$ cat config.mk
export PLATFORM = asap7
export DESIGN_NAME = seq_recog_sched
export DESIGN_NICKNAME = d
export VERILOG_FILES = /design/src/rtl/seq_recog_sched_pkg.sv /design/src/rtl/seq_recog_sched_core.sv /design/src/rtl/seq_recog_sched.sv
export SDC_FILE = /design/constraint.sdc
export NUM_CORES = 1
export LEC_CHECK = 0
export BUFFER_PORTS_ARGS = -buffer_cell BUFx2_ASAP7_75t_R
export CORE_MARGIN = 3
export CORE_UTILIZATION = 35
export CORNER = WC
export DETAILED_ROUTE_END_ITERATION = 8
export PLACE_DENSITY = 0.55
export SLEW_MARGIN = 40
export SYNTH_ARGS = -nofsm -noshare
export SYNTH_HDL_FRONTEND = slang
export SYNTH_SLANG_ARGS = --single-unit
$ cat constraint.sdc
# times in ps, capacitances in fF
create_clock -name clk -period 390 [get_ports clk]
set_input_delay 19.5 -clock clk [delete_from_list [all_inputs] [get_ports clk]]
set_output_delay 19.5 -clock clk [all_outputs]
set_load 10 [all_outputs]
$ cat src/rtl/seq_recog_sched_pkg.sv
// seq_recog_pkg: shared encodings for the recognizer scheduler
package seq_recog_pkg;
  localparam logic [2:0] S_A = 3'd0;
  localparam logic [2:0] S_B = 3'd1;
  localparam logic [2:0] S_C = 3'd2;
  localparam logic [2:0] S_D = 3'd3;
  localparam logic [2:0] S_E = 3'd4;
  typedef enum logic [1:0] {IDLE, CLEAR, RUN, REPORT} ctrl_t;
  localparam logic [1:0] ERR_NONE = 2'b00;
  localparam logic [1:0] ERR_OVF  = 2'b01;
  localparam logic [1:0] ERR_TMO  = 2'b10;
endpackage

$ cat src/rtl/seq_recog_sched_core.sv
// recog_core: 5-state Moore symbol recognizer, E absorbing
module recog_core
  import seq_recog_pkg::*;
(
  input  logic       clk,
  input  logic       rst,
  input  logic       clear,
  input  logic       step,
  input  logic       i1,
  input  logic       i2,
  output logic [2:0] state,
  output logic       in_a
);
  logic [1:0] s;
  logic [2:0] nxt;
  assign s = {i1, i2};
  always_comb begin
    nxt = S_A;
    case (state)
      S_A: nxt = s == 2'b00 ? S_A : s == 2'b01 ? S_C : s == 2'b10 ? S_B : S_E;
      S_B: nxt = s == 2'b00 ? S_D : S_E;
      S_C: nxt = s == 2'b00 ? S_A : s == 2'b10 ? S_B : S_E;
      S_D: nxt = s == 2'b00 ? S_A : S_E;
      S_E: nxt = S_E;
      default: nxt = S_A;
    endcase
  end
  always_ff @(posedge clk or posedge rst)
    if (rst) state <= S_A;
    else if (clear) state <= S_A;
    else if (step) state <= nxt;
  assign in_a = state == S_A;
endmodule

$ cat src/rtl/seq_recog_sched.sv
// seq_recog_sched: round-robin scheduler sharing one recognizer between two symbol streams
module seq_recog_sched
  import seq_recog_pkg::*;
#(
  parameter int MAX_LEN = 16,
  parameter int TIMEOUT = 8,
  parameter int LW      = $clog2(MAX_LEN + 1)
) (
  input  logic          clk,
  input  logic          rst,
  input  logic [1:0]    req_valid,
  input  logic [3:0]    req_sym,
  input  logic [1:0]    req_last,
  output logic [1:0]    req_ready,
  output logic          resp_valid,
  output logic          resp_id,
  output logic          resp_accept,
  output logic          resp_trap,
  output logic [1:0]    resp_err,
  output logic [LW-1:0] resp_len,
  output logic          busy,
  output logic [2:0]    core_state
);
  localparam int TW = $clog2(TIMEOUT + 1);
  localparam logic [LW-1:0] MAXL = LW'(MAX_LEN);
  localparam logic [TW-1:0] TLIM = TW'(TIMEOUT - 1);
  ctrl_t         st;
  logic          grant, ptr, hs, last, step, tmo_hit, rpt, in_a;
  logic [1:0]    ready, err, sym;
  logic [LW-1:0] len;
  logic [TW-1:0] tmo;
  logic [2:0]    cs;
  assign hs      = |(req_valid & ready);
  assign last    = hs & req_last[grant];
  assign sym     = grant ? req_sym[3:2] : req_sym[1:0];
  assign step    = hs && len < MAXL;
  assign tmo_hit = !hs && tmo == TLIM;
  recog_core u_core (
    .clk   (clk),
    .rst   (rst),
    .clear (st == CLEAR),
    .step  (step),
    .i1    (sym[1]),
    .i2    (sym[0]),
    .state (cs),
    .in_a  (in_a)
  );
  always_ff @(posedge clk or posedge rst) begin
    if (rst) begin
      st    <= IDLE;
      grant <= 1'b0;
      ptr   <= 1'b0;
      ready <= 2'b00;
      len   <= '0;
      err   <= ERR_NONE;
      tmo   <= '0;
    end else begin
      case (st)
        IDLE: if (|req_valid) begin
          grant <= req_valid[ptr] ? ptr : ~ptr;
          st    <= CLEAR;
        end
        CLEAR: begin
          len   <= '0;
          err   <= ERR_NONE;
          tmo   <= '0;
          ready <= grant ? 2'b10 : 2'b01;
          st    <= RUN;
        end
        RUN: begin
          if (hs) begin
            tmo <= '0;
            len <= len == MAXL ? len : len + 1'b1;
            if (len == MAXL) err <= ERR_OVF;
          end else tmo <= tmo + 1'b1;
          // an earlier overflow outranks the timeout code
          if (tmo_hit && err != ERR_OVF) err <= ERR_TMO;
          if (last || tmo_hit) begin
            ready <= 2'b00;
            st    <= REPORT;
          end
        end
        REPORT: begin
          ptr <= ~grant;
          st  <= IDLE;
        end
        default: st <= IDLE;
      endcase
    end
  end
  // E is absorbing until CLEAR, so the core being in E at REPORT means a trap occurred
  assign rpt         = st == REPORT;
  assign req_ready   = ready;
  assign resp_valid  = rpt;
  assign resp_id     = rpt & grant;
  assign resp_accept = rpt & in_a & (err == ERR_NONE);
  assign resp_trap   = rpt & (cs == S_E);
  assign resp_err    = rpt ? err : ERR_NONE;
  assign resp_len    = rpt ? len : '0;
  assign busy        = st != IDLE;
  assign core_state  = cs;
endmodule

# == Yosys cells after proc, flatten, opt, wreduce, memory -nomap -nowiden ==
# Index checks and enable logic that the tools add are counted.
# word_totals
register_bits,20
in_bits,10
out_inout_bits,17
# op_classes
addsub,2
order_cmp,3
eq_ne,18
mux,32
bitwise_logic,8
n_reduce_logical,19
# ops
cell,count
$mux 3,8
$mux 2,9
$mux 5,3
$pmux 3 s5,1
$pmux 5 s2,1
$ne 2x2->1 const B,4
$pmux 2 s2,2
$pmux 2 s4,1
$pmux 4 s2,1
$eq 2x2->1 const B,3
$eq 3x2->1 const B,2
$logic_not 2->1,3
$ne 3x3->1 const B,2
$reduce_and 2->1,3
$reduce_and 3->1,2
$reduce_bool 2->1,3
$add 5x1->5 const B,1
$and 1x1->1,5
$eq 5x5->1 const B,1
$lt 5x5->1 const B,1
$mux 1,5
$add 4x1->4 const B,1
$eq 2x1->1 const B,2
$eq 4x3->1 const B,1
other kinds (12),17

# == Depth between registers and ports, before layout ==
# Gate-level depths: netlist of the first run.
# logic_depth
ltp_word,8
mapped_depth,7
ltp_nobuf,6

# == Hierarchy ==
# A second synthesis of the first run with hierarchy kept.
# unflattened
cells_unflattened,162
hier_area_um2,21.316
# modules_own_cells
module,n_inst,cells_each,area_each_um2,seq_area_each_um2
seq_recog_sched,1,133,17.875,6.444
recog_core,1,29,3.441,1.137

# == Worst setup path before layout of the first run ==
# No wires, ideal clock.
# synth_timing
kind,flip-flop to output port
startpoint,register st[1]
endpoint,output port resp_accept
arrival_ps,412.2
path_slack_ps,-41.7
path_stages_with_launch,6
path_buffers,1
path_cell_list,DFFASRHQNx1 OR2x2 BUFx3 INVx3 AND3x1 AND4x1
# synth_between
elab_chain_cells,3
# synth_rtl
element,line,source
start: declaration,seq_recog_sched.sv:27,ctrl_t st;
start signal: assignment,seq_recog_sched.sv:50,st <= IDLE;
start signal: assignment,seq_recog_sched.sv:61,st <= CLEAR;
start signal: assignment,seq_recog_sched.sv:68,st <= RUN;
$eq 2x2->1,seq_recog_sched.sv:92,assign rpt = st == REPORT;
via resp_valid,seq_recog_sched.sv:15,"output logic resp_valid,"
$and 1x1->1 (2 in a row),seq_recog_sched.sv:96,assign resp_accept = rpt & in_a & (err == ERR_NONE);
end: declaration,seq_recog_sched.sv:17,"output logic resp_accept,"
# The timed path passes the listed nets, and every way through them passes these cells.

# == Final worst setup path of the first run ==
# layout_timing
startpoint,register st[0]
endpoint,output port resp_accept
# layout_between
elab_chain_cells,3
# layout_rtl
element,line
$eq 2x2->1,seq_recog_sched.sv:92
$and 1x1->1 (2 in a row),seq_recog_sched.sv:96
# Every way passes these cells.

==> impl_metrics.ini, run 1 <==
[worst_setup_path]
crit_type = register to primary output
r2r-end = len[4]
cp-end-kind = primary output
arrival_ps = 377
slowest_delay_ps = 106
r2r_slack_ps = 16
startpoint_type = register
crit_buf_inv = 2
critical_path.max_fanout = 3
timing.rr.start = st[0]
slowest_stage = DFFASRHQNx1
critPathTopFamily = simple AND/OR/NAND/NOR gates
cp.required_ps = 371
r2r_cells = 6
worstPathCellList = OR2x2 -> INVx6 -> AND3x1 -> AND4x2 -> BUFx6f

[route]
vias = 1516
first_pass_iters = 2
wl_per_cell_um = 1.798
wl_um = 471
drtIter0Drc = 18
vias_per_cell = 5.786
post-route-drc-count = 0
ant_nets = 0

[timing]
hold_ws_ps = 18.57
setup_ws_ps = -6.768
final_hold_viol_count = 0
fin_skew_ps = 7.206
min_period_ps = 396.8
max_freq_ghz = 2.520
worstMarginPinSlew_ps = 123.2
drv_slew = 0
rsz0062_at_grt = yes
slew_headroom = 0.6150
setup_viol = 1
finalCritPeriodShare = 1.017

[placement]
dpl_worst_slack_ps = 33.14
hpwlAfterDp_um = 391.5
place_congestion = 0.5596
numPortBuffers = 26
dpl_cell_area_um2 = 24.28

[cts]
cts.sinks = 20
clockBufferDepth = 2
cts_made_buffers = 3
cts_root_buffer = BUFx2
cts_tree = done
htreeDepth = 1
clkTransAtPathRegs_ps = 55
worstSkewPairLatency_ps = 69

[job]
maxCapViolations = 0

[synthesis]
synth-seq-cells = 20
synth_top_area_share = 0.3818
async_reset_ff_frac = 1.000
synth_area_per_cell_um2 = 0.1333
yosysTopAreaCell = DFFASRHQNx1
synth.distinct_cells = 31
syn_area_um2 = 19.86
ys.flop_type = DFFASRHQNx1
synthCells = 149
synth_area_leaders = DFFASRHQNx1 (38%), AND2x2 (6.6%), OA21x2 (5.1%)
yosysWarnings = 1
seq_area_frac_synth = 0.3818

[grt]
grt_pass1_wl_um = 738
grt_overflow = 0
grt_max_degree = 13
grt_usage = 0.03160
grt_pass1_vias = 1465

[status]
status = complete, but fails checks
violations = setup timing

[floorplan]
dieWidth_um = 13.53
die_h_um = 13.53
dieArea_um2 = 183.1
core_um2 = 54.72
start_util = 0.3629
rows = 27
ios = 27

[finish]
areaGrowthSynthToFinish_pct = 28.12
design_area_um2 = 25.44
utilization = 0.4650
layout-drive-gt1-share = 0.4663
final_common_cell = BUFx2
diodes = 0
mostFrequentLayoutCells = BUFx2 (39), DFFASRHQNx1 (20), TIEHIx1 (20), INVx1 (17), AND2x2 (15)
fill_cells = 303
nNetsFinal = 220

[pwr]
powerDensity_nw_per_um2 = 12900
power_leakage_nw = 289.6
max-vdd-ir-drop_v = 0.002663

[min_path]
hp-class = input pin to async pin
worst register-to-register path: cells and delay by family (launching register included):
kind	cells	stage delay, ps
AOI/OAI and AO/OA	1	31
and+or+nand+nor	3	133
DFF	1	106
buffers and inverters	2	78
kinds of logic (layout without fill, tap and decap cells):
| kind of cell | after synthesis | in the layout | synth area share |
|---|---|---|---|
| and+or+nand+nor | 54 | 54 | 0.2673 |
| AOI/OAI and AO/OA | 42 | 42 | 0.2386 |
| buffers and inverters | 31 | 71 | 0.1021 |
| DFF | 20 | 20 | 0.3818 |
| other | 1 | 20 | 0.002203 |
| xor gates and xnor gates | 1 | 1 | 0.008076 |
metal layers:
layer	vias to the layer above	wire length (um)	track usage
M1	599	-	-
M2	833	186	0.06702
M3	70	219	0.06215
M4	14	49	0.01508
M5	0	15	0.008887
M6	0	0	0
M7	-	0	0
cells in the mapped netlist (2+ instances only):
master	count
AND2x4	2
AND2x2	15
AO21x1	10
NAND2x2	2
BUFx2	2
AND4x1	4
AOI221x1	2
DFFASRHQNx1	20
OR3x1	7
OA211x2	4
AOI21x1	4
INVx1	17
OA21x2	10
OR2x2	5
AND3x1	4
AO32x1	3
NOR2x1	4
NAND2x1	8
BUFx6f	4
INVx3	4
OAI21x1	6
INVx2	3
sequential cells by signal (all words and copies together) (netlist names):
name,flops
ptr,1
req_ready,2
err,2
grant,1
u_core.state,3
len,5
tmo,4
st,2
repair_timing:
action,CTS,global route
hold buffers,4,0
endpoints found under the setup margin,5,13
setup buffers,3,0
resized for setup,8,14
pin swaps,1,0
endpoints found under the hold margin,9,0
report_power, final:
group | switching (W) | internal [W]
Combinational | 0.000133 | 0.0000916
Sequential | 0.0000174 | 0.0000654
Clock | 0.0000145 | 0.00000625
through the flow:
| step | power [W] | TNS [ps] | cells |
|---|---|---|---|
| finish | 0.0003281 | -6.768 | 262 |
| detailed placement | 0.0003006 | 0 | 253 |
| global placement | 0.0002988 | 0 | 253 |
| global route | 0.0003421 | -21.60 | 262 |
| CTS | 0.0003287 | -7.834 | 263 |
| floorplan | 0.0002663 | 0 | 168 |
how the worst max path moves through the flow:
stage	from	end	slack (ps)	cells past startpoint
6_report	st[0]	resp_accept	-7	5
3_5_place_dp	st[1]	resp_accept	33	5
3_3_place_gp	st[0]	tmo[3]	34	7
5_1_grt	st[0]	resp_accept	-21	5
4_1_cts	st[0]	resp_accept	-8	5
2_1_floorplan	st[0]	resp_accept	5	5
cell type report:
class	count	area [um2]	share of cell area
multi-input cells	97	10.24	0.4023
flip-flops and latches	20	7.582	0.2980
repair buffers	44	3.703	0.1456
well taps	54	1.575	0.06189
inverters	24	1.254	0.04928
tie cells	20	0.8748	0.03438
clock buffers	3	0.2187	0.008596
No activity file was read; power rests on OpenSTA's default activity.
==> inputs of run 2 (changes only) <==
Clock period 390 ps to 510 ps, I/O delays scaled along.
==> run 2 against run 1 <==
  * The run now ends clean
  * Worst hold slack got worse by 8.2 ps
  * Clock skew is essentially flat
  * Worst setup slack improved by 45 ps
  * Global-route usage down 0.19 points
  * Cell area is 5.1% lower
  * Die area unchanged
  * Clock power decreased by 14%
  * Sequential cell count stayed put
  * Wire length is 5.5% lower
==> impl_metrics.ini, run 2 (synthesized netlist as in run 1, its figures left out) <==
[route]
ant_nets = 0
first_pass_iters = 2
wl_um = 445
vias_per_cell = 5.766
vias = 1453
post-route-drc-count = 0
drtIter0Drc = 14
wl_per_cell_um = 1.766

[finish]
design_area_um2 = 24.14
reg.largest.list = len: 5 flops, tmo: 4 flops, u_core.state: 3 flops
diodes = 0
top_register = len
largest_register_ffs = 5
areaGrowthSynthToFinish_pct = 21.59
mostFrequentLayoutCells = BUFx2 (36), DFFASRHQNx1 (20), TIEHIx1 (20), INVx1 (17), AND2x2 (15)
final_common_cell = BUFx2
multiInputGateArea_um2 = 10.21
fill_cells = 320
layout-drive-gt1-share = 0.4293
nNetsFinal = 209
register_area_um2 = 7.582

[floorplan]
die_h_um = 13.53
core_um2 = 54.72
dieWidth_um = 13.53
ios = 27
dieArea_um2 = 183.1
start_util = 0.3629
rows = 27

[timing]
fin_skew_ps = 7.177
drv_slew = 0
finalCritPeriodShare = 0.9241
final_hold_viol_count = 0
setup_viol = 0
fin_setup_tns_ps = 0
rsz0062_at_grt = no
setup_ws_ps = 38.72
max_freq_ghz = 2.122
slew_headroom = 0.6558
worstMarginPinSlew_ps = 110.2
min_period_ps = 471.3

[cts]
post_cts_resized = 0
worstSkewPairLatency_ps = 72
clockBufferDepth = 2
htreeDepth = 1
cts_made_buffers = 3
cts_tree = done
cts_root_buffer = BUFx2
cts.sinks = 20
clkTransAtPathRegs_ps = 60

[pwr]
combPwrFrac = 0.647
seq_power_share = 0.279
p_sw_w = 0.0001225
power_leakage_nw = 247.2
clkPwrFrac = 0.074
p_int_w = 0.0001162
design_power_total_w = 0.0002390
switching_share = 0.5126
powerDensity_nw_per_um2 = 9898
max-vdd-ir-drop_v = 0.001872

[worst_setup_path]
startpoint_type = register
crit_type = register to primary output
critical_path.max_fanout = 7
cp-end-kind = primary output
arrival_ps = 446
cp.required_ps = 485

[job]
maxCapViolations = 0

[grt]
grt_pass1_wl_um = 698
grt_pass1_vias = 1391
grt_overflow = 0
grt_max_degree = 15
grt_usage = 0.02968

[status]
status = complete, no violations

[placement]
dpl_cell_area_um2 = 23.49
numPortBuffers = 26
hpwlAfterDp_um = 370
dpl_worst_slack_ps = 106.8
place_congestion = 0.5466

[min_path]
hp-class = input pin to async pin
[run 2: cell count changes in the layout (fill, tap and decap cells not counted), sizes merged]
cell  delta
BUF     -11
INV      +1
[run 2: critical path, cell delays in order, from the launching register on]
cell	delay, ps
DFFASRHQNx1	128
OR2x2	66
INVx3	27
AND3x1	44
AND4x1	47
BUFx2	60
[run 2: per-layer routing]
metal  GRT usage  wire length [um]
M7             0                 0
M3       0.05587               203
M6             0                 0
M2       0.06706               192
M5      0.009331                13
M4       0.01180                35
[run 2: power groups by stage]
stage | combinational [W] | clock (W) | sequential, W
6_report | 0.000155 | 0.0000177 | 0.0000666
5_1_grt | 0.000162 | 0.0000191 | 0.0000680
4_1_cts | 0.000154 | 0.0000180 | 0.0000678
3_5_place_dp | 0.000152 | 0 | 0.0000689
3_3_place_gp | 0.000152 | 0 | 0.0000685
2_1_floorplan | 0.000136 | 0 | 0.0000663
[run 2: path summary, 6_finish.rpt]
kind / slack (ps) / cells after the start / endpoint / from
worst max-delay path: 39 / 5 / resp_accept / st[1]
worst min-delay path: 10 / 4 / tmo[1] / rst
worst max register to register: 116 / 5 / len[4] / st[0]
worst min register to register: 86 / 1 / ptr / ptr
max in group asynchronous: 374 / 5 / u_core.state[2] / rst
min in group clk: 21 / 3 / st[0] / req_valid[1]
[run 2: cell type report]
class / instances / share of cell area
clock buffers: 3 / 0.009058
clock inverters: 1 / 0.003019
inverters: 24 / 0.05012
multi-input cells: 97 / 0.4227
flip-flops and latches: 20 / 0.3140
well taps: 54 / 0.06522
tie cells: 20 / 0.03623
repair buffers: 33 / 0.09964
[run 2: per-stage QoR]
stage | hold slack, ps | util | std cells
floorplan | 43.71 | - | 168
global placement | 53.25 | 0.4293 | 243
detailed placement | 53.41 | 0.4293 | 243
CTS | 10.68 | 0.4399 | 251
global route | 10.61 | 0.4412 | 252
finish | 10.42 | 0.4412 | 252
[run 2: what timing repair did]
action | in CTS | in global routing
hold buffers | 4 | 0
endpoints found under the setup margin | 0 | 1
endpoints found under the hold margin | 7 | 0
setup buffers | 0 | 1
